==> src/rtl/unified_mem_arbiter_if.sv <==
// Core/memory handshake bundle for unified_mem_arbiter.
// The slave modport is the arbiter's view; the master modport is the core + memory side.
interface unified_mem_arbiter_if;
  logic        i_req;
  logic [29:0] i_addr;
  logic [31:0] i_rdata;
  logic        i_ack;
  logic        i_err;
  logic        d_req;
  logic        d_wen;
  logic [31:0] d_addr;
  logic [63:0] d_wdata;
  logic [63:0] d_rdata;
  logic        d_ack;
  logic        d_err;
  logic        m_req;
  logic        m_wen;
  logic [31:0] m_addr;
  logic [63:0] m_wdata;
  logic [63:0] m_rdata;
  logic        m_ready;

  modport slave (
    input  i_req, i_addr, d_req, d_wen, d_addr, d_wdata, m_rdata, m_ready,
    output i_rdata, i_ack, i_err, d_rdata, d_ack, d_err, m_req, m_wen, m_addr, m_wdata
  );

  modport master (
    output i_req, i_addr, d_req, d_wen, d_addr, d_wdata, m_rdata, m_ready,
    input  i_rdata, i_ack, i_err, d_rdata, d_ack, d_err, m_req, m_wen, m_addr, m_wdata
  );
endinterface

==> src/rtl/unified_mem_arbiter.sv <==
// Shares one 64-bit single-ported memory between the I-fetch and D ports, with an abort watchdog.
// Define ARB_RR_EN for round-robin tie breaking; otherwise D has fixed priority over I.
module unified_mem_arbiter #(
  parameter int TIMEOUT_CYC = 255
) (
  input logic                  clk,
  input logic                  rst_n,
  unified_mem_arbiter_if.slave bus
);

  typedef enum logic [1:0] {IDLE, BUSY, RESP} state_t;

  localparam int            CW       = (TIMEOUT_CYC > 0) ? $clog2(TIMEOUT_CYC + 1) : 1;
  localparam logic [CW-1:0] CNT_LAST = (TIMEOUT_CYC > 0) ? CW'(TIMEOUT_CYC - 1) : '0;
  localparam logic [CW-1:0] CNT_MAX  = {CW{1'b1}};
  localparam bit            WDOG_EN  = (TIMEOUT_CYC != 0);

  state_t        state;
  logic          own_d;
  logic          i_half;
  logic [CW-1:0] cnt;
  logic          grant_d;
  logic          unused_addr_bits;

  assign unused_addr_bits = ^bus.d_addr[2:0];

`ifdef ARB_RR_EN
  // Last granted owner (1 = D); a tie goes to the side not served last.
  logic rr_last;

  always_comb begin
    grant_d = bus.d_req;
    if (bus.d_req && bus.i_req)
      grant_d = ~rr_last;
  end
`else
  always_comb begin
    grant_d = bus.d_req;
  end
`endif

  always_ff @(posedge clk or negedge rst_n) begin
    if (!rst_n) begin
      state       <= IDLE;
      own_d       <= 1'b0;
      i_half      <= 1'b0;
      cnt         <= '0;
      bus.m_req   <= 1'b0;
      bus.m_wen   <= 1'b0;
      bus.m_addr  <= '0;
      bus.m_wdata <= '0;
      bus.i_rdata <= '0;
      bus.i_ack   <= 1'b0;
      bus.i_err   <= 1'b0;
      bus.d_rdata <= '0;
      bus.d_ack   <= 1'b0;
      bus.d_err   <= 1'b0;
`ifdef ARB_RR_EN
      rr_last     <= 1'b0;
`endif
    end else begin
      case (state)
        IDLE: begin
          cnt <= '0;
          if (bus.d_req || bus.i_req) begin
            state     <= BUSY;
            bus.m_req <= 1'b1;
            own_d     <= grant_d;
`ifdef ARB_RR_EN
            rr_last   <= grant_d;
`endif
            if (grant_d) begin
              bus.m_addr  <= {bus.d_addr[31:3], 3'b000};
              bus.m_wen   <= bus.d_wen;
              bus.m_wdata <= bus.d_wdata;
            end else begin
              bus.m_addr <= {bus.i_addr[29:1], 3'b000};
              bus.m_wen  <= 1'b0;
              i_half     <= bus.i_addr[0];
            end
          end
        end

        BUSY: begin
          if (cnt != CNT_MAX)
            cnt <= cnt + 1'b1;
          // Completion takes precedence over a watchdog abort in the same cycle.
          if (bus.m_ready) begin
            state     <= RESP;
            bus.m_req <= 1'b0;
            if (own_d) begin
              bus.d_ack <= 1'b1;
              if (!bus.m_wen)
                bus.d_rdata <= bus.m_rdata;
            end else begin
              bus.i_ack   <= 1'b1;
              bus.i_rdata <= i_half ? bus.m_rdata[63:32] : bus.m_rdata[31:0];
            end
          end else if (WDOG_EN && (cnt == CNT_LAST)) begin
            state     <= RESP;
            bus.m_req <= 1'b0;
            if (own_d) begin
              bus.d_ack <= 1'b1;
              bus.d_err <= 1'b1;
            end else begin
              bus.i_ack <= 1'b1;
              bus.i_err <= 1'b1;
            end
          end
        end

        RESP: begin
          state     <= IDLE;
          cnt       <= '0;
          bus.i_ack <= 1'b0;
          bus.i_err <= 1'b0;
          bus.d_ack <= 1'b0;
          bus.d_err <= 1'b0;
        end

        default: state <= IDLE;
      endcase
    end
  end

endmodule

==> src/flat_wrapper.sv <==
// flat-port wrapper written by rule: the top's interface ports become plain ports
module unified_mem_arbiter_flat 
#(
  parameter int TIMEOUT_CYC = 255
)
  (clk, rst_n, bus_i_req, bus_i_addr, bus_d_req, bus_d_wen, bus_d_addr, bus_d_wdata, bus_m_rdata, bus_m_ready, bus_i_rdata, bus_i_ack, bus_i_err, bus_d_rdata, bus_d_ack, bus_d_err, bus_m_req, bus_m_wen, bus_m_addr, bus_m_wdata);
  unified_mem_arbiter_if bus_i ();
  input logic clk;
  input logic rst_n;
  input wire logic [$bits(bus_i.i_req)-1:0] bus_i_req;
  input wire logic [$bits(bus_i.i_addr)-1:0] bus_i_addr;
  input wire logic [$bits(bus_i.d_req)-1:0] bus_d_req;
  input wire logic [$bits(bus_i.d_wen)-1:0] bus_d_wen;
  input wire logic [$bits(bus_i.d_addr)-1:0] bus_d_addr;
  input wire logic [$bits(bus_i.d_wdata)-1:0] bus_d_wdata;
  input wire logic [$bits(bus_i.m_rdata)-1:0] bus_m_rdata;
  input wire logic [$bits(bus_i.m_ready)-1:0] bus_m_ready;
  output wire logic [$bits(bus_i.i_rdata)-1:0] bus_i_rdata;
  output wire logic [$bits(bus_i.i_ack)-1:0] bus_i_ack;
  output wire logic [$bits(bus_i.i_err)-1:0] bus_i_err;
  output wire logic [$bits(bus_i.d_rdata)-1:0] bus_d_rdata;
  output wire logic [$bits(bus_i.d_ack)-1:0] bus_d_ack;
  output wire logic [$bits(bus_i.d_err)-1:0] bus_d_err;
  output wire logic [$bits(bus_i.m_req)-1:0] bus_m_req;
  output wire logic [$bits(bus_i.m_wen)-1:0] bus_m_wen;
  output wire logic [$bits(bus_i.m_addr)-1:0] bus_m_addr;
  output wire logic [$bits(bus_i.m_wdata)-1:0] bus_m_wdata;
  assign bus_i.i_req = bus_i_req;
  assign bus_i.i_addr = bus_i_addr;
  assign bus_i.d_req = bus_d_req;
  assign bus_i.d_wen = bus_d_wen;
  assign bus_i.d_addr = bus_d_addr;
  assign bus_i.d_wdata = bus_d_wdata;
  assign bus_i.m_rdata = bus_m_rdata;
  assign bus_i.m_ready = bus_m_ready;
  assign bus_i_rdata = bus_i.i_rdata;
  assign bus_i_ack = bus_i.i_ack;
  assign bus_i_err = bus_i.i_err;
  assign bus_d_rdata = bus_i.d_rdata;
  assign bus_d_ack = bus_i.d_ack;
  assign bus_d_err = bus_i.d_err;
  assign bus_m_req = bus_i.m_req;
  assign bus_m_wen = bus_i.m_wen;
  assign bus_m_addr = bus_i.m_addr;
  assign bus_m_wdata = bus_i.m_wdata;
  unified_mem_arbiter #(.TIMEOUT_CYC(TIMEOUT_CYC)) u_core (.clk(clk), .rst_n(rst_n), .bus(bus_i));
endmodule
==> config.mk <==
export PLATFORM = asap7
export DESIGN_NAME = unified_mem_arbiter_flat
export DESIGN_NICKNAME = d
export VERILOG_FILES = /design/src/rtl/unified_mem_arbiter_if.sv /design/src/rtl/unified_mem_arbiter.sv /design/src/flat_wrapper.sv
export SDC_FILE = /design/constraint.sdc
export NUM_CORES = 1
export LEC_CHECK = 0
export ABC_CLOCK_PERIOD_IN_PS = 380
export BUFFER_PORTS_ARGS = -buffer_cell BUFx2_ASAP7_75t_R
export CAP_MARGIN = 10
export CORE_UTILIZATION = 57
export CORNER = BC
export CTS_BUF_LIST = BUFx8_ASAP7_75t_R
export DETAILED_ROUTE_END_ITERATION = 7
export HOLD_SLACK_MARGIN = 12.0
export PLACE_DENSITY_LB_ADDON = 0.08
export SLEW_MARGIN = 0
export SYNTH_ARGS = -nofsm -noshare
export SYNTH_HDL_FRONTEND = slang
export SYNTH_SLANG_ARGS = --single-unit
==> constraint.sdc <==
# times in ps, capacitances in fF
create_clock -name clk -period 380 [get_ports clk]
set_input_delay 38 -clock clk [delete_from_list [all_inputs] [get_ports clk]]
set_output_delay 38 -clock clk [all_outputs]
set_load 1 [all_outputs]
==> asap7_excerpts/config.mk <==
# Excerpt of asap7/config.mk
# The design's config.mk overrides what is set with ?=.
export DONT_USE_CELLS          = *x1p*_ASAP7* *xp*_ASAP7*
export DONT_USE_CELLS          += SDF* ICG*
export IO_PLACER_H             ?= M4
export IO_PLACER_V             ?= M5
export PLACE_DENSITY ?= 0.60
export MIN_ROUTING_LAYER       ?= M2
export MIN_CLK_ROUTING_LAYER   ?= M4
export MAX_ROUTING_LAYER       ?= M7
==> asap7_excerpts/tech.lef <==
# Excerpt of asap7/lef/asap7_tech_1x_201209.lef
LAYER M2
  TYPE ROUTING ;
  DIRECTION HORIZONTAL ;
  WIDTH 0.018 ;
  PITCH 0.045 0.036 ;
END M2
LAYER M3
  TYPE ROUTING ;
  DIRECTION VERTICAL ;
  PITCH 0.036 ;
  WIDTH 0.018 ;
END M3
LAYER M4
  TYPE ROUTING ;
  DIRECTION HORIZONTAL ;
  PITCH 0.048 ;
  WIDTH 0.024 ;
END M4
LAYER M5
  TYPE ROUTING ;
  DIRECTION VERTICAL ;
  PITCH 0.048 ;
  WIDTH 0.024 ;
END M5
LAYER M6
  TYPE ROUTING ;
  DIRECTION HORIZONTAL ;
  PITCH 0.064 ;
  WIDTH 0.032 ;
END M6
LAYER M7
  TYPE ROUTING ;
  DIRECTION VERTICAL ;
  PITCH 0.064 ;
  WIDTH 0.032 ;
  TYPE ROUTING ;
  DIRECTION VERTICAL ;
END M7
# Excerpt of asap7/lef/asap7sc7p5t_28_R_1x_220121a.lef
SITE asap7sc7p5t
  CLASS CORE ;
  SIZE 0.054 BY 0.270 ;
END asap7sc7p5t
==> asap7_excerpts/setRC.tcl <==
# Excerpt of asap7/setRC.tcl
# Resistance in kohm and capacitance in fF, per um of wire. Final timing uses extracted values instead.
set_layer_rc -layer M2 -resistance 4.62311E-02 -capacitance 1.84542E-01
set_layer_rc -layer M3 -resistance 3.63251E-02 -capacitance 1.53955E-01
set_layer_rc -layer M4 -resistance 2.03083E-02 -capacitance 1.89434E-01
set_layer_rc -layer M5 -resistance 1.93005E-02 -capacitance 1.71593E-01
set_layer_rc -layer M6 -resistance 1.18619E-02 -capacitance 1.76146E-01
set_layer_rc -layer M7 -resistance 1.25311E-02 -capacitance 1.47030E-01
set_wire_rc -signal -resistance 3.23151E-02 -capacitance 1.73323E-01
set_wire_rc -clock -resistance 5.13971E-02 -capacitance 1.44549E-01
==> asap7_excerpts/cells.lib <==
/* Excerpt of the cell library that the flow read, with its values unchanged. It holds, for a
   selection of cell families, the type with the most total area after synthesis of the first run.
   It also covers part of the worst setup path after layout of the first run. Some of that path's
   arcs have their delay table, with only the index points near the path's slews and loads. Of an
   arc's conditions, only those that set its delay on the path are kept. Further tables are
   examples, with their first few index points only. Units and nominal conditions, the same in each
   file, are given once. Other cells, attributes and tables are omitted. */
/* asap7/lib/NLDM/asap7sc7p5t_AO_RVT_FF_nldm_211120.lib.gz */
library (asap7sc7p5t_AO_RVT_FF_nldm_211120) {
  delay_model : table_lookup;
  capacitive_load_unit (1,ff);
  leakage_power_unit : "1pW";
  time_unit : "1ps";
  voltage_unit : "1V";
  nom_temperature : 0;
  nom_voltage : 0.77;
  operating_conditions (PVT_0P77V_0C) {
    process : 1;
    temperature : 0;
    voltage : 0.77;
  }
  lu_table_template (delay_template_7x7_x1) {
    variable_1 : input_net_transition;
    variable_2 : total_output_net_capacitance;
  }
  power_lut_template (power_template_7x7_x1) {
    variable_1 : input_transition_time;
    variable_2 : total_output_net_capacitance;
  }
  cell (AO21x1_ASAP7_75t_R) {
    area : 0.08748;
    leakage_power () {
      value : 82.0151;
    }
    pin (Y) {
      direction : output;
      function : "(A1 * A2) + (B)";
      max_capacitance : 46.08;
      internal_power () {
        related_pin : "B";
        when : "(!A1 * !A2)";
        rise_power (power_template_7x7_x1) {
          index_1 ("5, 10");
          index_2 ("0.72, 1.44, 2.88");
          values ( \
            "0.124563, 0.130423, 0.135505", \
            "0.118582, 0.123404, 0.128664" \
          );
        }
      }
    }
    pin (A1) {
      direction : input;
      capacitance : 0.620008;
    }
    pin (A2) {
      direction : input;
      capacitance : 0.634173;
    }
    pin (B) {
      direction : input;
      capacitance : 0.634463;
    }
  }
  cell (AOI21x1_ASAP7_75t_R) {
    area : 0.11664;
    pin (Y) {
      direction : output;
      function : "(!A1 * !B) + (!A2 * !B)";
      max_capacitance : 23.04;
      timing () {
        related_pin : "B";
        timing_sense : negative_unate;
        timing_type : combinational;
        when : "(A1 * !A2)";
        cell_rise (delay_template_7x7_x1) {
          index_1 ("10, 20, 40");
          index_2 ("0.72, 1.44, 2.88");
          values ( \
            "9.04459, 10.9626, 14.6989", \
            "11.4443, 13.8547, 17.8818", \
            "14.6526, 17.8209, 23.0963" \
          );
        }
      }
    }
    pin (A1) {
      direction : input;
      capacitance : 1.23979;
    }
    pin (A2) {
      direction : input;
      capacitance : 1.08977;
    }
    pin (B) {
      direction : input;
      capacitance : 1.24162;
    }
  }
}
/* asap7/lib/NLDM/asap7sc7p5t_INVBUF_RVT_FF_nldm_220122.lib.gz */
library (asap7sc7p5t_INVBUF_RVT_FF_nldm_211120) {
  lu_table_template (delay_template_7x7_x1) {
    variable_1 : input_net_transition;
    variable_2 : total_output_net_capacitance;
  }
  cell (INVx1_ASAP7_75t_R) {
    area : 0.04374;
    leakage_power () {
      value : 32.6162;
    }
    pin (Y) {
      direction : output;
      function : "!A";
      max_capacitance : 46.08;
    }
    pin (A) {
      direction : input;
      capacitance : 0.683716;
    }
  }
  cell (INVx2_ASAP7_75t_R) {
    area : 0.05832;
    pin (Y) {
      direction : output;
      function : "!A";
      max_capacitance : 92.16;
      timing () {
        related_pin : "A";
        timing_sense : negative_unate;
        timing_type : combinational;
        cell_fall (delay_template_7x7_x1) {
          index_1 ("80, 160");
          index_2 ("5.76, 11.52, 23.04");
          values ( \
            "23.5895, 35.3561, 52.8341", \
            "30.0078, 45.5245, 69.041" \
          );
        }
      }
    }
    pin (A) {
      direction : input;
      capacitance : 1.32045;
    }
  }
}
/* asap7/lib/NLDM/asap7sc7p5t_SIMPLE_RVT_FF_nldm_211120.lib.gz */
library (asap7sc7p5t_SIMPLE_RVT_FF_nldm_250407) {
  lu_table_template (delay_template_7x7) {
    variable_1 : input_net_transition;
    variable_2 : total_output_net_capacitance;
  }
  cell (AND2x2_ASAP7_75t_R) {
    area : 0.08748;
    cell_leakage_power : 91.3895;
    leakage_power () {
      value : 91.3895;
    }
    pin (Y) {
      direction : output;
      function : "(A * B)";
      max_capacitance : 92.16;
    }
    pin (A) {
      direction : input;
      capacitance : 0.565527;
    }
    pin (B) {
      direction : input;
      capacitance : 0.577011;
    }
  }
  cell (AND4x1_ASAP7_75t_R) {
    area : 0.10206;
    pin (Y) {
      direction : output;
      function : "(A * B * C * D)";
      max_capacitance : 46.08;
      timing () {
        related_pin : "C";
        timing_sense : positive_unate;
        timing_type : combinational;
        cell_fall (delay_template_7x7) {
          index_1 ("40, 80, 160");
          index_2 ("11.52, 23.04, 46.08");
          values ( \
            "46.0816, 72.7236, 125.953", \
            "51.7649, 78.452, 131.662", \
            "59.4887, 86.1596, 139.462" \
          );
        }
      }
    }
    pin (A) {
      direction : input;
      capacitance : 0.65759;
    }
    pin (B) {
      direction : input;
      capacitance : 0.613859;
    }
    pin (C) {
      direction : input;
      capacitance : 0.612111;
    }
    pin (D) {
      direction : input;
      capacitance : 0.630056;
    }
  }
}
/* asap7/lib/NLDM/asap7sc7p5t_SEQ_RVT_FF_nldm_220123.lib */
library (asap7sc7p5t_SEQ_RVT_FF_nldm_220123) {
  lu_table_template (delay_template_7x7) {
    variable_1 : input_net_transition;
    variable_2 : total_output_net_capacitance;
  }
  power_lut_template (passive_power_template_7x1) {
    variable_1 : input_transition_time;
  }
  cell (DFFASRHQNx1_ASAP7_75t_R) {
    area : 0.37908;
    leakage_power () {
      value : 190.671;
    }
    pin (QN) {
      direction : output;
      function : "IQN";
      max_capacitance : 46.08;
      timing () {
        related_pin : "CLK";
        timing_sense : non_unate;
        timing_type : rising_edge;
        cell_rise (delay_template_7x7) {
          index_1 ("10, 20");
          index_2 ("11.52, 23.04, 46.08");
          values ( \
            "74.0094, 104.727, 165.441", \
            "76.7139, 107.432, 168.159" \
          );
        }
      }
    }
    pin (CLK) {
      direction : input;
      capacitance : 0.503152;
      internal_power () {
        when : "(!D * !RESETN * !SETN * !QN)";
        rise_power (passive_power_template_7x1) {
          index_1 ("5, 10");
          values ( \
            "0.3345, 0.32966" \
          );
        }
      }
    }
    pin (D) {
      direction : input;
      capacitance : 0.623429;
    }
    pin (RESETN) {
      direction : input;
      capacitance : 0.802909;
    }
    pin (SETN) {
      direction : input;
      capacitance : 1.16446;
    }
    ff (IQN,IQNN) {
      clear : "!SETN";
      clocked_on : "CLK";
      next_state : "!D";
      preset : "!RESETN";
    }
  }
}
# Word-level counts from Yosys, hierarchy flattened
# Cells that the tools add are included.
[word_totals] ram_bits=0 latchBits=0 out_inout_bits=198 rom_bits=0 word_cells=75 inputBits=196 mem_count=0 regBits=210
[op_classes] eq_ne=11 mux=29 addsub=1 n_div=0 n_reduce_logical=17 shift=0 bitwise=3 order_cmp=0 mul=0
[op_table] op="$mux 32" count=2
[op_table] op="$mux 1" count=16
[op_table] op="$pmux 8 s2" count=1
[op_table] op="$reduce_and 3->1" count=4
[op_table] op="$reduce_and 4->1" count=3
[op_table] op="$pmux 1 s2" count=5
[op_table] op="$add 8x1->8 const B" count=1
[op_table] op="$eq 8x8->1 const B" count=1
[op_table] op="$mux 8" count=1
[op_table] op="$ne 2x1->1 const B" count=4
[op_table] op="$ne 8x8->1 const B" count=1
[op_table] op="$reduce_and 2->1" count=4
[op_table] op="$mux 2" count=3
[op_table] op="$reduce_bool 2->1" count=3
[op_table] op="$ne 2x2->1 const B" count=2
[op_table] op="$pmux 2 s2" count=1
[op_table] op="$ne 3x2->1 const B" count=1
[op_table] op="$not 1->1" count=3
[op_table] op="$eq 2x1->1 const B" count=1
[op_table] op="$eq 2x2->1 const B" count=1
[op_table] op="$logic_not 2->1" count=1
[op_table] op="$reduce_or 2->1" count=1
[op_table] op="$logic_or 1x1->1" count=1

# Depth between registers and ports, before layout
# Gate-level depths: netlist of the first run.
[depth] word_depth=4 ltp_mapped=6 depth_no_buf=4

# Worst setup path before layout of the first run
# Ideal clock, no wire load.
[synth_timing] kind="register -> register" start="register u_core.cnt[4]" end="register u_core.bus.d_err (netlist name)" path_stages_with_launch=5 path_slack_ps=193.3 synth_period_minus_slack_ps=186.7 path_buffers=0 arrival_time_ps=171.7 t_required_ps=365.1 setup_ps=14.9 path_cell_list="DFFASRHQNx1 OR4x2 OR5x1 OR4x1 NAND2x1"
[synth_via] elab_chain_len=3
[synth_rtl] item="from (decl)" line_no="unified_mem_arbiter.sv:21" rtl="logic [CW-1:0] cnt;"
[synth_rtl] item="from (signal assigned)" line_no="unified_mem_arbiter.sv:86" rtl="cnt <= cnt + 1'b1;"
[synth_rtl] item="$eq 8x8->1" line_no="unified_mem_arbiter.sv:99" rtl="end else if (WDOG_EN && (cnt == CNT_LAST)) begin"
[synth_rtl] item="$ne 2x1->1 (no line)"
[synth_rtl] item="$reduce_and 4->1 (no line)"
# Every way passes these cells.
# A chain may end at the register's enable or synchronous reset.

# Worst setup path after layout of the first run
[layout_timing] start="register u_core.state[0]" end="register u_core.bus.i_rdata[21] (netlist name)"
[layout_via] elab_chain_len=2
[layout_rtl] item="from (decl)" line_no="unified_mem_arbiter.sv:18" rtl="state_t state;"
[layout_rtl] item="from (signal assigned)" line_no="unified_mem_arbiter.sv:44" rtl="state <= IDLE;"
[layout_rtl] item="from (signal assigned)" line_no="unified_mem_arbiter.sv:66" rtl="state <= BUSY;"
[layout_rtl] item="from (signal assigned)" line_no="unified_mem_arbiter.sv:89" rtl="state <= RESP;"
[layout_rtl] item="$eq 2x1->1" line_no="unified_mem_arbiter.sv:62" rtl="case (state)"
[layout_rtl] item="$reduce_and 3->1 (no line)"
# Every way passes these cells.

# The excerpt's cells in the synthesized netlist of the first run
[synth_cell_usage] lib_cell="DFFASRHQNx1" count=207 area_um2=78.470
[synth_cell_usage] lib_cell="AO21x1" count=131 area_um2=11.460
[synth_cell_usage] lib_cell="INVx1" count=236 area_um2=10.323
[synth_cell_usage] lib_cell="AND2x2" count=67 area_um2=5.861
[synth_cell_usage] lib_cell="AOI21x1" count=34 area_um2=3.966
[synth_cell_usage] lib_cell="AND4x1" count=1 area_um2=0.102
[synth_cell_usage] lib_cell="INVx2" count=1 area_um2=0.058
[synth_cell_usage] lib_cell="types not in the excerpt (24)" count=296 area_um2=28.664
[synth_cell_usage] lib_cell="all cells" count=973 area_um2=138.904

# Worst setup path after layout of the first run, arc by arc
# Extracted parasitics: loads include the wires, and delays are computed at the effective capacitance, not at the whole load.
[layout_path_start] kind="register -> register" launch_clock_arrival_ps=61.0
[layout_arcs] lib_cell="DFFASRHQNx1" arc="CLK to QN" edge_in_out="rise to rise" input_wire_delay_ps=0.0 input_transition_ps=11.9 output_load_fF=12.76 cell_delay_ps=77.1
[layout_arcs] lib_cell="INVx2" arc="A to Y" edge_in_out="rise to fall" input_wire_delay_ps=0.4 input_transition_ps=86.3 output_load_fF=8.14 cell_delay_ps=28.7
[layout_arcs] lib_cell="AND4x1" arc="C to Y" edge_in_out="fall to fall" input_wire_delay_ps=0.2 input_transition_ps=40.4 output_load_fF=22.43 cell_delay_ps=67.6
[layout_arcs] lib_cell="OA211x2" arc="B to Y" edge_in_out="fall to fall" input_wire_delay_ps=6.1 input_transition_ps=124.0 output_load_fF=1.35 cell_delay_ps=57.6
[layout_arcs] lib_cell="AOI21x1" arc="B to Y" edge_in_out="fall to rise" input_wire_delay_ps=0.1 input_transition_ps=14.0 output_load_fF=0.83 cell_delay_ps=10.3
[layout_capture] arrival_time_ps=309.2 t_required_ps=424.8 path_slack_ps=115.6

==> results of run 1 <==
registers in the layout, summed over array words and instances, names as in the netlist:
signal	cells
u_core.i_half	1
u_core.state	2
u_core.cnt	8
u_core.bus.m_wen	1
u_core.bus.d_err	1
u_core.bus.m_req	1
u_core.bus.i_ack	1
u_core.bus.i_rdata	32
u_core.bus.i_err	1
u_core.own_d	1
u_core.bus.m_addr	29
u_core.bus.m_wdata	64
u_core.bus.d_rdata	64
u_core.bus.d_ack	1
worst reg2reg max path, stage by stage, from the launching register on:
cell and delay, ps:
DFFASRHQNx1 77, INVx2 29, AND4x1 68, OA211x2 64, AOI21x1 10
area by class of cell:
class	count	area, sq um	share of cell area [%]
clock buffer	33	5.77	2.77
tie	210	9.19	4.41
timing repair buffer	750	55.1	26.4
clock inverter	11	0.539	0.259
sequential	207	78.5	37.7
multi-input combinational	466	45.6	21.9
tap	114	3.32	1.60
inverter	237	10.4	4.98
through the flow:
step                power [W]  hold WS, ps  util [%]  instance area, sq um  setup WS [ps]
finish                0.00428         13.1      87.0                   208            116
global route          0.00439         12.1      87.0                   208            106
CTS                   0.00419         1.34      86.5                   207            117
detailed placement    0.00336         39.4      73.7                   176            122
global placement      0.00334         39.2      73.7                   176            122
floorplan             0.00276         21.1         -                   148            193
cell usage after synthesis, drive strengths merged:
| library cell | instances |
|---|---|
| INV | 237 |
| DFFASRHQN | 207 |
| AO21 | 131 |
| AND2 | 67 |
| NOR2 | 65 |
| BUF | 61 |
| NAND2 | 37 |
| AOI21 | 34 |
| OA211 | 34 |
| AND3 | 33 |
| AO221 | 29 |
| OR3 | 7 |
| AO32 | 4 |
| OAI21 | 4 |
| OR2 | 4 |
| OR4 | 4 |
| AOI211 | 3 |
| OA21 | 3 |
| AND4 | 1 |
| AND5 | 1 |
| AO22 | 1 |
| AOI22 | 1 |
| NOR3 | 1 |
| OR5 | 1 |
| TIEHI | 1 |
| TIELO | 1 |
| XNOR2 | 1 |
routing by layer:
| metal | vias to the layer above | wire length, um | global-route usage, % |
|---|---|---|---|
| M1 | 4677 | - | - |
| M2 | 6572 | 1100 | 31.7 |
| M3 | 1368 | 2140 | 33.8 |
| M4 | 268 | 696 | 6.44 |
| M5 | 0 | 256 | 5.28 |
| M6 | 0 | 0 | 0 |
| M7 | - | 0 | 0 |
power breakdown:
part	switching [W]	internal, W	total [W]
sequential	0.000244	0.00139	0.00163
clock	0.000303	0.000397	0.000700
combinational	0.000940	0.00101	0.00195
total	0.00149	0.00279	0.00428
cell families (layout without fill, tap and decap cells):
logic type	count (synthesis)	count (layout)	synth area share [%]
AO/OA/AOI/OAI	244	244	18.5
XOR/XNOR	1	1	0.115
buffers and inverters	298	1031	10.8
flip-flops	207	207	56.5
other	2	210	0.0630
AND/OR/NAND/NOR	221	221	14.1
worst min-delay path by stage:
stage | from | to | cells past startpoint
after floorplan | rst_n | u_core.bus.d_ack | 0
after global placement | u_core.bus.i_rdata[15] | u_core.bus.i_rdata[15] | 1
after detailed placement | u_core.bus.i_rdata[29] | u_core.bus.i_rdata[29] | 1
after CTS | bus_d_wdata[18] | u_core.bus.m_wdata[18] | 3
after global routing | bus_d_wdata[28] | u_core.bus.m_wdata[28] | 4
final | bus_i_addr[8] | u_core.bus.m_addr[10] | 4
==> load_flow_metrics.sql, run 1 <==
INSERT INTO impl_metrics (metric_group, metric, value, unit) VALUES
('floorplanning', 'die-area', '310', 'sq um'),
('setup_path', 'type_of_the_setup_path_with_the_least_slack', 'reg -> reg', ''),
('cells_and_area', 'fill_cells', '879', ''),
('setup_path', 'worstSetupStartpoint', 'u_core.state[0]', ''),
('global_route', 'first_global_vias', '12400', ''),
('clocking', 'cts_inserted_buffers', '24', ''),
('sta', 'timing.clock.skew', '3.90', 'ps'),
('setup_path', 'critical_path.reg2reg.endpoint', 'u_core.bus.i_rdata[21]', ''),
('setup_path', 'cp-endpoint', 'u_core.bus.i_rdata[21]', ''),
('synth', 'postSynthCellCount', '973', ''),
('sta', 'fmax', '3780', 'MHz'),
('drt', 'post-route-drc-count', '0', ''),
('synth', 'yosys_warnings', '1', ''),
('drt', 'vias_per_cell', '6.35', ''),
('drt', 'post_drt_wl_per_cell', '2.07', 'um'),
('sta', 'slew_headroom', '36.4', '%'),
('sta', 'fin_crit_sh', '69.6', '%'),
('setup_path', 'crit_required', '425', 'ps'),
('run', 'max_cap_violations', '0', ''),
('place', 'port_buffers', '387', ''),
('floorplanning', 'core.rowCount', '57', ''),
('sta', 'setup_total_negative_slack', '0', 'ps'),
('pwr', 'power_density', '20500', 'nW/um^2'),
('synth', 'synth.distinct_cells', '31', ''),
('synth', 'netlist_area', '139', 'sq um'),
('clocking', 'cts.repair.resized', '0', ''),
('global_route', 'globalRoute.totalOverflow', '0', ''),
('synth', 'post_synth_main_area_contributors', 'DFFASRHQNx1, AO21x1, INVx1', ''),
('global_route', 'groute.usage.overall', '15.7', '%'),
('outcome', 'status', 'finished clean', ''),
('setup_path', 'worst_path_max_delay_cell', 'DFFASRHQNx1', ''),
('sta', 'grt_setup_unrepaired', 'false', ''),
('setup_path', 'critPathBufInv', '1', ''),
('floorplanning', 'io_pins', '394', ''),
('floorplanning', 'die_w', '17.6', 'um'),
('drt', 'antenna_violating_nets_post_route', '0', ''),
('setup_path', 'cp_data_arrival_time', '309', 'ps'),
('floorplanning', 'floorplan.initialDensity', '58.0', '%'),
('setup_path', 'crit_path_leading_delay_family', 'flip-flops', ''),
('clocking', 'cts_hold_repair.buffers', '336', ''),
('clocking', 'cts-htree-levels', '1', ''),
('place', 'gpl.final_weighted_congestion', '0.570', ''),
('cells_and_area', 'syn_to_final_growth', '50.0', '%'),
('cells_and_area', 'layout.cells.most_common_list', 'BUFx2, INVx1, DFFASRHQNx1, TIEHIx1, AO21x1', ''),
('drt', 'routed_wl', '4.19', 'mm'),
('cells_and_area', 'layout.cells.most_common', 'BUFx2', ''),
('sta', 'final_period_minus_worst_setup_slack', '264', 'ps'),
('synth', 'ys_seq_elements', '207', ''),
('clocking', 'cts_tree', 'done', ''),
('floorplanning', 'dieHeight', '17.6', 'um'),
('place', 'dp.cells', '1631', ''),
('drt', 'detail_route.first_pass.iterations', '4', ''),
('pwr', 'power.static_leakage', '97.1', 'nW'),
('cells_and_area', 'design.final.nets', '2092', ''),
('synth', 'seq_area_frac_synth', '56.5', '%'),
('clocking', 'cts.reportedPaths.clkPinSlew', '12', 'ps'),
('clocking', 'tritoncts_num_sinks', '207', ''),
('setup_path', 'worstSetupStartpointType', 'flop', ''),
('sta', 'setup-violations-final', '0', ''),
('worst_hold_path', 'worstHoldPathType', 'in -> reg', ''),
('setup_path', 'cp.depth', '4', ''),
('synth', 'post-synth-top-area-cell', 'DFFASRHQNx1', ''),
('setup_path', 'worstPathCellList', 'INVx2 -> AND4x1 -> OA211x2 -> AOI21x1', ''),
('clocking', 'clk-insertion-delay-late', '61', 'ps'),
('sta', 'finalHoldViolCount', '0', ''),
('clocking', 'ctsLongestPathBuffers', '3', ''),
('setup_path', 'critical_path.reg2reg.startpoint', 'u_core.state[0]', ''),
('global_route', 'grt_start_max_net_pins', '83', ''),
('pwr', 'vdd_ir_max', '8.13', 'mV'),
('synth', 'syn-mean-instance-area', '0.143', 'sq um'),
('setup_path', 'critical-path-max-stage-delay', '77', 'ps');
(Power assumes the default switching activity.)
==> inputs of run 2 (changes only) <==
ABC_AREA = 1   (was unset)
ABC_CLOCK_PERIOD_IN_PS = 265   (was 380)
CORE_UTILIZATION = 53   (was 57)
clock period = 265 ps   (was 380 ps; I/O delays follow)
==> run 2 against run 1 <==
Core utilization shrank 0.29 points. Non-clock buffer count rose by 276. Fmax rose by 9.3%. Cell area rose by 13%. Via count rose by 17%. Sequential share of layout area shrank 4.4 points. Largest cell class unchanged.
==> load_flow_metrics.sql, run 2 <==
INSERT INTO impl_metrics (metric_group, metric, value, unit) VALUES
('outcome', 'status', 'finished clean', ''),
('setup_path', 'crit_required', '322', 'ps'),
('clocking', 'cts-htree-levels', '1', ''),
('setup_path', 'critical_path.reg2reg.startpoint', 'u_core.state[1]', ''),
('synth', 'synth_top_area_share', '53.8', '%'),
('synth', 'syn-mean-instance-area', '0.135', 'sq um'),
('drt', 'number_of_drc_violations_after_detailed_routing_iteration_0', '366', ''),
('pwr', 'power.static_leakage', '109', 'nW'),
('clocking', 'root_buffer', 'BUFx8', ''),
('setup_path', 'critical_path.reg2reg.endpoint', 'u_core.bus.d_rdata[41]', ''),
('synth', 'yosys_warnings', '1', ''),
('run', 'max_cap_violations', '0', ''),
('setup_path', 'rrSetupSlack', '23', 'ps'),
('sta', 'final_period_minus_worst_setup_slack', '242', 'ps'),
('sta', 'slew_headroom', '38.7', '%'),
('drt', 'antenna_violating_nets_post_route', '0', ''),
('place', 'port_buffers', '387', ''),
('setup_path', 'worst_path_max_delay_cell', 'DFFASRHQNx1', ''),
('drt', 'post-route-drc-count', '0', ''),
('synth', 'post-synth-top-area-cell', 'DFFASRHQNx1', ''),
('clocking', 'cts.reportedPaths.clkPinSlew', '13', 'ps'),
('setup_path', 'critical_path.most_common_cell', 'NAND2x1', ''),
('cells_and_area', 'layout.cells.most_common', 'BUFx2', ''),
('floorplanning', 'die_w', '18.6', 'um'),
('sta', 'timing.clock.skew', '3.30', 'ps'),
('floorplanning', 'core_outline_area', '272', 'sq um'),
('synth', 'seq_area_frac_synth', '53.8', '%'),
('synth', 'synth.distinct_cells', '26', ''),
('synth', 'synth.cells.most_frequent', 'INVx1, DFFASRHQNx1, AO21x1', ''),
('cells_and_area', 'drive_gt1_share', '46.8', '%'),
('floorplanning', 'floorplan.initialDensity', '53.6', '%'),
('cells_and_area', 'reg.largest.list', 'u_core.bus.d_rdata x64, u_core.bus.m_wdata x64, u_core.bus.i_rdata x32', ''),
('clocking', 'tritoncts_num_sinks', '207', ''),
('clocking', 'cts_tree', 'done', ''),
('setup_path', 'critical_path_endpoint_category', 'flop', ''),
('cells_and_area', 'design.final.nets', '2480', ''),
('sta', 'fmax', '4130', 'MHz'),
('drt', 'post_drt_wl_per_cell', '2.05', 'um'),
('setup_path', 'cp_max_fo', '30', ''),
('global_route', 'grt_start_max_net_pins', '61', ''),
('sta', 'setup_total_negative_slack', '0', 'ps'),
('drt', 'routed_wl', '4.96', 'mm'),
('sta', 'finalHoldViolCount', '0', ''),
('synth', 'ys_seq_elements', '207', ''),
('cells_and_area', 'layout.cells.most_common_list', 'BUFx2, INVx1, DFFASRHQNx1, TIEHIx1, AO21x1', ''),
('setup_path', 'critical-path-max-stage-delay', '54', 'ps'),
('cells_and_area', 'syn_to_final_growth', '61.8', '%'),
('sta', 'fin_crit_sh', '91.3', '%'),
('floorplanning', 'dieHeight', '18.6', 'um'),
('clocking', 'cts_inserted_buffers', '24', ''),
('synth', 'yosys_most_used_dff', 'DFFASRHQNx1', ''),
('sta', 'drv_slew', '0', ''),
('setup_path', 'worstSetupStartpointType', 'flop', ''),
('setup_path', 'cp_data_arrival_time', '299', 'ps'),
('cells_and_area', 'stdcell_count', '2420', ''),
('worst_hold_path', 'worstHoldPathType', 'in -> async', ''),
('pwr', 'vdd_ir_max', '24.6', 'mV'),
('synth', 'postSynthCellCount', '1078', ''),
('floorplanning', 'die-area', '346', 'sq um'),
('setup_path', 'worstPathCellList', 'INVx2 -> NOR2x1 -> NAND2x1 -> OR3x4 -> BUFx6f -> NAND2x1 -> OAI21x1 -> BUFx2', ''),
('sta', 'setup-violations-final', '0', ''),
('drt', 'detail_route.first_pass.iterations', '4', ''),
('place', 'hpwl', '2.60', 'mm'),
('sta', 'measured_slew_at_the_worst_slew_check_pin', '196', 'ps'),
('sta', 'grt_setup_unrepaired', 'false', ''),
('pwr', 'power_density', '29500', 'nW/um^2'),
('synth', 'netlist_area', '146', 'sq um'),
('cells_and_area', 'antenna-diode-count', '0', ''),
('setup_path', 'worst_r2r_path_depth', '8', ''),
('global_route', 'groute.usage.overall', '13.6', '%'),
('global_route', 'grt_pass1_wl', '6.11', 'mm'),
('setup_path', 'type_of_the_setup_path_with_the_least_slack', 'reg -> reg', ''),
('synth', 'synthMostInstantiatedCell', 'INVx1', ''),
('clocking', 'ctsLongestPathBuffers', '3', ''),
('clocking', 'clk-insertion-delay-late', '62', 'ps'),
('synth', 'async_flop_share', '100', '%'),
('global_route', 'first_global_vias', '12500', ''),
('floorplanning', 'core.rowCount', '61', ''),
('drt', 'vias_per_cell', '6.21', ''),
('synth', 'post_synth_main_area_contributors', 'DFFASRHQNx1, AO21x1, NOR2x1', ''),
('floorplanning', 'io_pins', '394', ''),
('drt', 'vias', '15000', ''),
('global_route', 'globalRoute.totalOverflow', '0', ''),
('place', 'gpl.final_weighted_congestion', '0.577', ''),
('place', 'dp.cells', '1764', ''),
('clocking', 'cts.repair.resized', '0', '');
-- run 2: per-stage QoR --
stage               instance area [sq um]  hold slack (ps)  util (%)  power [W]  setup WS (ps)
finish                                236             10.8      86.8    0.00696           23.1
global route                          236             11.8      86.8    0.00714           21.3
CTS                                   218            -23.9      80.0    0.00654           38.8
detailed placement                    185             39.8      68.1    0.00513           55.1
global placement                      185             39.6      68.1    0.00510           55.8
floorplan                             155             9.60         -    0.00424           80.2
-- run 2: how the worst max path moves through the flow --
stage,start,end,cells after the start
global placement,u_core.state[1],u_core.bus.d_rdata[45],7
detailed placement,u_core.state[1],u_core.bus.d_rdata[45],7
finish,u_core.state[1],u_core.bus.d_rdata[41],8
global route,u_core.state[1],u_core.bus.d_rdata[41],8
floorplan,u_core.state[0],u_core.bus.i_rdata[10],6
CTS,u_core.state[1],u_core.bus.d_rdata[36],8
-- run 2: layout make-up --
type,count,area (sq um)
inverter,273,12.0
sequential,207,78.5
tie,210,9.19
fill,964,36.0
clock inverter,9,0.452
multi-input combinational,542,51.0
timing repair buffer,1026,76.0
clock buffer,31,5.42
tap,122,3.56
-- run 2: per-layer routing --
layer | vias to the layer above | wire (um) | track usage (%)
M1 | 5407 | - | -
M2 | 7745 | 1310 | 27.8
M3 | 1557 | 2560 | 28.5
M4 | 327 | 752 | 5.89
M5 | 0 | 340 | 4.97
M6 | 0 | 0 | 0
M7 | - | 0 | 0
-- run 2: where the power goes --
group	switching, W	internal, W	total, W
clock	0.000437	0.000534	0.000972
sequential	0.000341	0.00193	0.00227
combinational	0.00182	0.00190	0.00372
total	0.00260	0.00436	0.00696
-- run 2: cell families (layout without fill, tap and decap cells) --
| family | after synthesis | in the layout | share of synthesized area, % |
|---|---|---|---|
| AO/OA/AOI/OAI | 274 | 274 | 18.2 |
| XOR/XNOR | 4 | 4 | 0.440 |
| buffers and inverters | 327 | 1339 | 11.3 |
| flip-flops | 207 | 207 | 53.8 |
| other | 2 | 210 | 0.0599 |
| AND/OR/NAND/NOR | 264 | 264 | 16.3 |
-- run 2: what timing repair did --
item	CTS	global route
hold endpoints to repair	253	195
setup endpoints to repair	0	0
hold buffers	363	253
setup buffers	0	0
-- run 2: worst max-delay path: cells and delay by family (launching register included) --
family / cells / cell delay, ps
AOI/OAI and AO/OA: 1 / 11
buffers and inverters: 3 / 60
DFF: 1 / 54
and+or+nand+nor: 4 / 91
==> inputs of run 3 (changes only) <==
ABC_CLOCK_PERIOD_IN_PS = 220   (was 265)
CORE_UTILIZATION = 48   (was 53)
clock period = 220 ps   (was 265 ps; I/O delays follow)
==> run 3 against run 2 <==
The run now ends with negative setup slack unresolved. Routed wire length is 3.7% lower. Register-to-register slack worse by 32 ps. Non-clock buffer count is 97 higher. Clock skew is 0.71 ps lower. Fmax is 5.7% higher. Setup slack worse by 32 ps. Sequential share of layout area is 1.1 points lower. Die area is 9.3% higher. Cell area is 3.5% higher. Critical path depth is 1 lower. Critical path type unchanged. Critical endpoint is now u_core.bus.m_wdata[34]. Largest cell class is now non-clock buffers.
==> load_flow_metrics.sql, run 3 (synthesis gave the netlist of run 2 again) <==
INSERT INTO impl_metrics (metric_group, metric, value, unit) VALUES
('outcome', 'status', 'finished, violations left', ''),
('outcome', 'violations', 'negative setup slack', ''),
('clocking', 'ctsLongestPathBuffers', '3', ''),
('clocking', 'cts.reportedPaths.clkPinSlew', '12', 'ps'),
('sta', 'slew_headroom', '54.1', '%'),
('sta', 'setup-violations-final', '14', ''),
('clocking', 'clk-insertion-delay-late', '61', 'ps'),
('cells_and_area', 'layout.core_utilization', '81.4', '%'),
('pwr', 'power.static_leakage', '114', 'nW'),
('place', 'hpwl', '2.67', 'mm'),
('cells_and_area', 'syn_to_final_growth', '67.5', '%'),
('setup_path', 'crit_required', '268', 'ps'),
('cells_and_area', 'antenna-diode-count', '0', ''),
('global_route', 'first_global_vias', '12200', ''),
('drt', 'routed_wl', '4.78', 'mm'),
('drt', 'number_of_drc_violations_after_detailed_routing_iteration_0', '254', ''),
('cells_and_area', 'layout.cells.most_common_list', 'BUFx2, INVx1, DFFASRHQNx1, TIEHIx1, AO21x1', ''),
('pwr', 'vdd_ir_max', '9.72', 'mV'),
('cells_and_area', 'layout.cells.most_common', 'BUFx2', ''),
('worst_hold_path', 'worstHoldPathType', 'in -> reg', ''),
('cells_and_area', 'reg.largest.list', 'u_core.bus.d_rdata x64, u_core.bus.m_wdata x64, u_core.bus.i_rdata x32', ''),
('clocking', 'tritoncts_num_sinks', '207', ''),
('pwr', 'power_density', '34500', 'nW/um^2'),
('global_route', 'grt_start_max_net_pins', '65', ''),
('sta', 'final_period_minus_worst_setup_slack', '229', 'ps'),
('floorplanning', 'floorplan.initialDensity', '48.6', '%'),
('cells_and_area', 'multiInputGateArea', '51.1', 'sq um'),
('floorplanning', 'core_outline_area', '300', 'sq um'),
('clocking', 'root_buffer', 'BUFx8', ''),
('setup_path', 'cp_max_fo', '64', ''),
('drt', 'antenna_violating_nets_post_route', '0', ''),
('sta', 'fin_ws', '-8.78', 'ps'),
('place', 'gpl.final_weighted_congestion', '0.591', ''),
('setup_path', 'critical_path_endpoint_category', 'flop', ''),
('cells_and_area', 'ff_latch_area', '78.5', 'sq um'),
('sta', 'drv_slew', '0', ''),
('place', 'port_buffers', '387', ''),
('setup_path', 'worst_r2r_path_depth', '7', ''),
('clocking', 'cts_tree', 'done', ''),
('global_route', 'globalRoute.totalOverflow', '0', ''),
('run', 'max_cap_violations', '0', ''),
('cells_and_area', 'fin_area', '244', 'sq um'),
('drt', 'post_drt_wl_per_cell', '1.89', 'um'),
('sta', 'measured_slew_at_the_worst_slew_check_pin', '147', 'ps'),
('sta', 'finalHoldViolCount', '0', ''),
('sta', 'worst_hold_slack', '11.7', 'ps'),
('drt', 'detail_route.first_pass.iterations', '4', ''),
('global_route', 'grt_pass1_wl', '6.04', 'mm'),
('floorplanning', 'die-area', '378', 'sq um'),
('clocking', 'cts_inserted_buffers', '25', ''),
('clocking', 'cts_setup_buffers', '0', ''),
('drt', 'post-route-drc-count', '0', ''),
('place', 'pre_cts_ws', '19.0', 'ps'),
('place', 'placedInstanceArea', '187', 'sq um'),
('floorplanning', 'core.rowCount', '64', ''),
('setup_path', 'worstSetupStartpointType', 'flop', ''),
('sta', 'fmax', '4370', 'MHz'),
('cells_and_area', 'fill_cells', '1293', ''),
('place', 'dp.cells', '1776', ''),
('cells_and_area', 'drive_gt1_share', '48.9', '%'),
('sta', 'fin_crit_sh', '104', '%'),
('floorplanning', 'io_pins', '394', ''),
('worst_hold_path', 'hold-path-cell-count', '6', ''),
('setup_path', 'cp_data_arrival_time', '277', 'ps'),
('drt', 'vias_per_cell', '5.96', ''),
('floorplanning', 'dieHeight', '19.4', 'um'),
('cells_and_area', 'design.final.nets', '2579', ''),
('cells_and_area', 'stdcell_count', '2525', ''),
('sta', 'timing.clock.skew', '2.59', 'ps'),
('setup_path', 'type_of_the_setup_path_with_the_least_slack', 'reg -> reg', ''),
('clocking', 'cts-htree-levels', '1', ''),
('floorplanning', 'die_w', '19.4', 'um'),
('drt', 'vias', '15000', ''),
('global_route', 'groute.usage.overall', '12.2', '%');
run 3: cell count changes in the layout (fill, tap and decap cells not counted):
cell / delta
BUFx3: +6
OR3x2: +1
INVx1: +2
BUFx2: +91
BUFx10: +1
BUFx24: +3
INVx4: -1
BUFx6f: -4
run 3: worst max-delay path, stage by stage (launching register included):
cell,delay [ps]
DFFASRHQNx1,45
BUFx3,20
NAND2x1,17
NOR2x2,20
BUFx24,28
NOR2x1,20
AO21x1,16
BUFx2,13
run 3: layer usage:
layer,vias to the layer above,global-route usage [%],wire (um)
M1,5607,-,-
M2,7805,25.3,1410
M3,1347,24.5,2430
M4,289,5.40,658
M5,0,4.90,287
M6,0,0,0
M7,-,0,0
run 3: layout make-up:
class	instances	share of cell area [%]
Clock buffer	31	2.22
Clock inverter	10	0.185
Inverter	273	4.90
Multi-Input combinational cell	543	20.9
Sequential cell	207	32.1
Tap cell	128	1.53
Tie cell	210	3.76
Timing Repair Buffer	1123	34.4
run 3: per-stage QoR:
step	setup TNS, ps	total power (W)
detailed placement	0	0.00624
global route	-30.3	0.00868
finish	-69.2	0.00842
floorplan	0	0.00511
CTS	0	0.00796
global placement	0	0.00621
run 3: timing repair:
item | CTS | global route
setup endpoints to repair | 0 | 13
hold buffers | 365 | 342
hold endpoints to repair | 253 | 218
resized for setup | 0 | 1
run 3: where the power goes:
part	internal [W]	switching (W)
Combinational	0.00238	0.00216
Sequential	0.00233	0.000403
Clock	0.000643	0.000514
Total	0.00534	0.00308
run 3: path summary, 6_finish.rpt:
| path | slack, ps | start | to |
|---|---|---|---|
| setup reg to reg | -9 | u_core.state[1] | u_core.bus.m_wdata[34] |
| hold reg to reg | 40 | u_core.bus.d_ack | u_core.bus.d_ack |
| hold / removal | 12 | bus_m_rdata[39] | u_core.bus.i_rdata[7] |
| setup / recovery | -9 | u_core.state[1] | u_core.bus.m_wdata[34] |
| max in group asynchronous | 135 | rst_n | u_core.bus.d_rdata[1] |
| min in group asynchronous | 21 | rst_n | u_core.bus.m_wdata[54] |
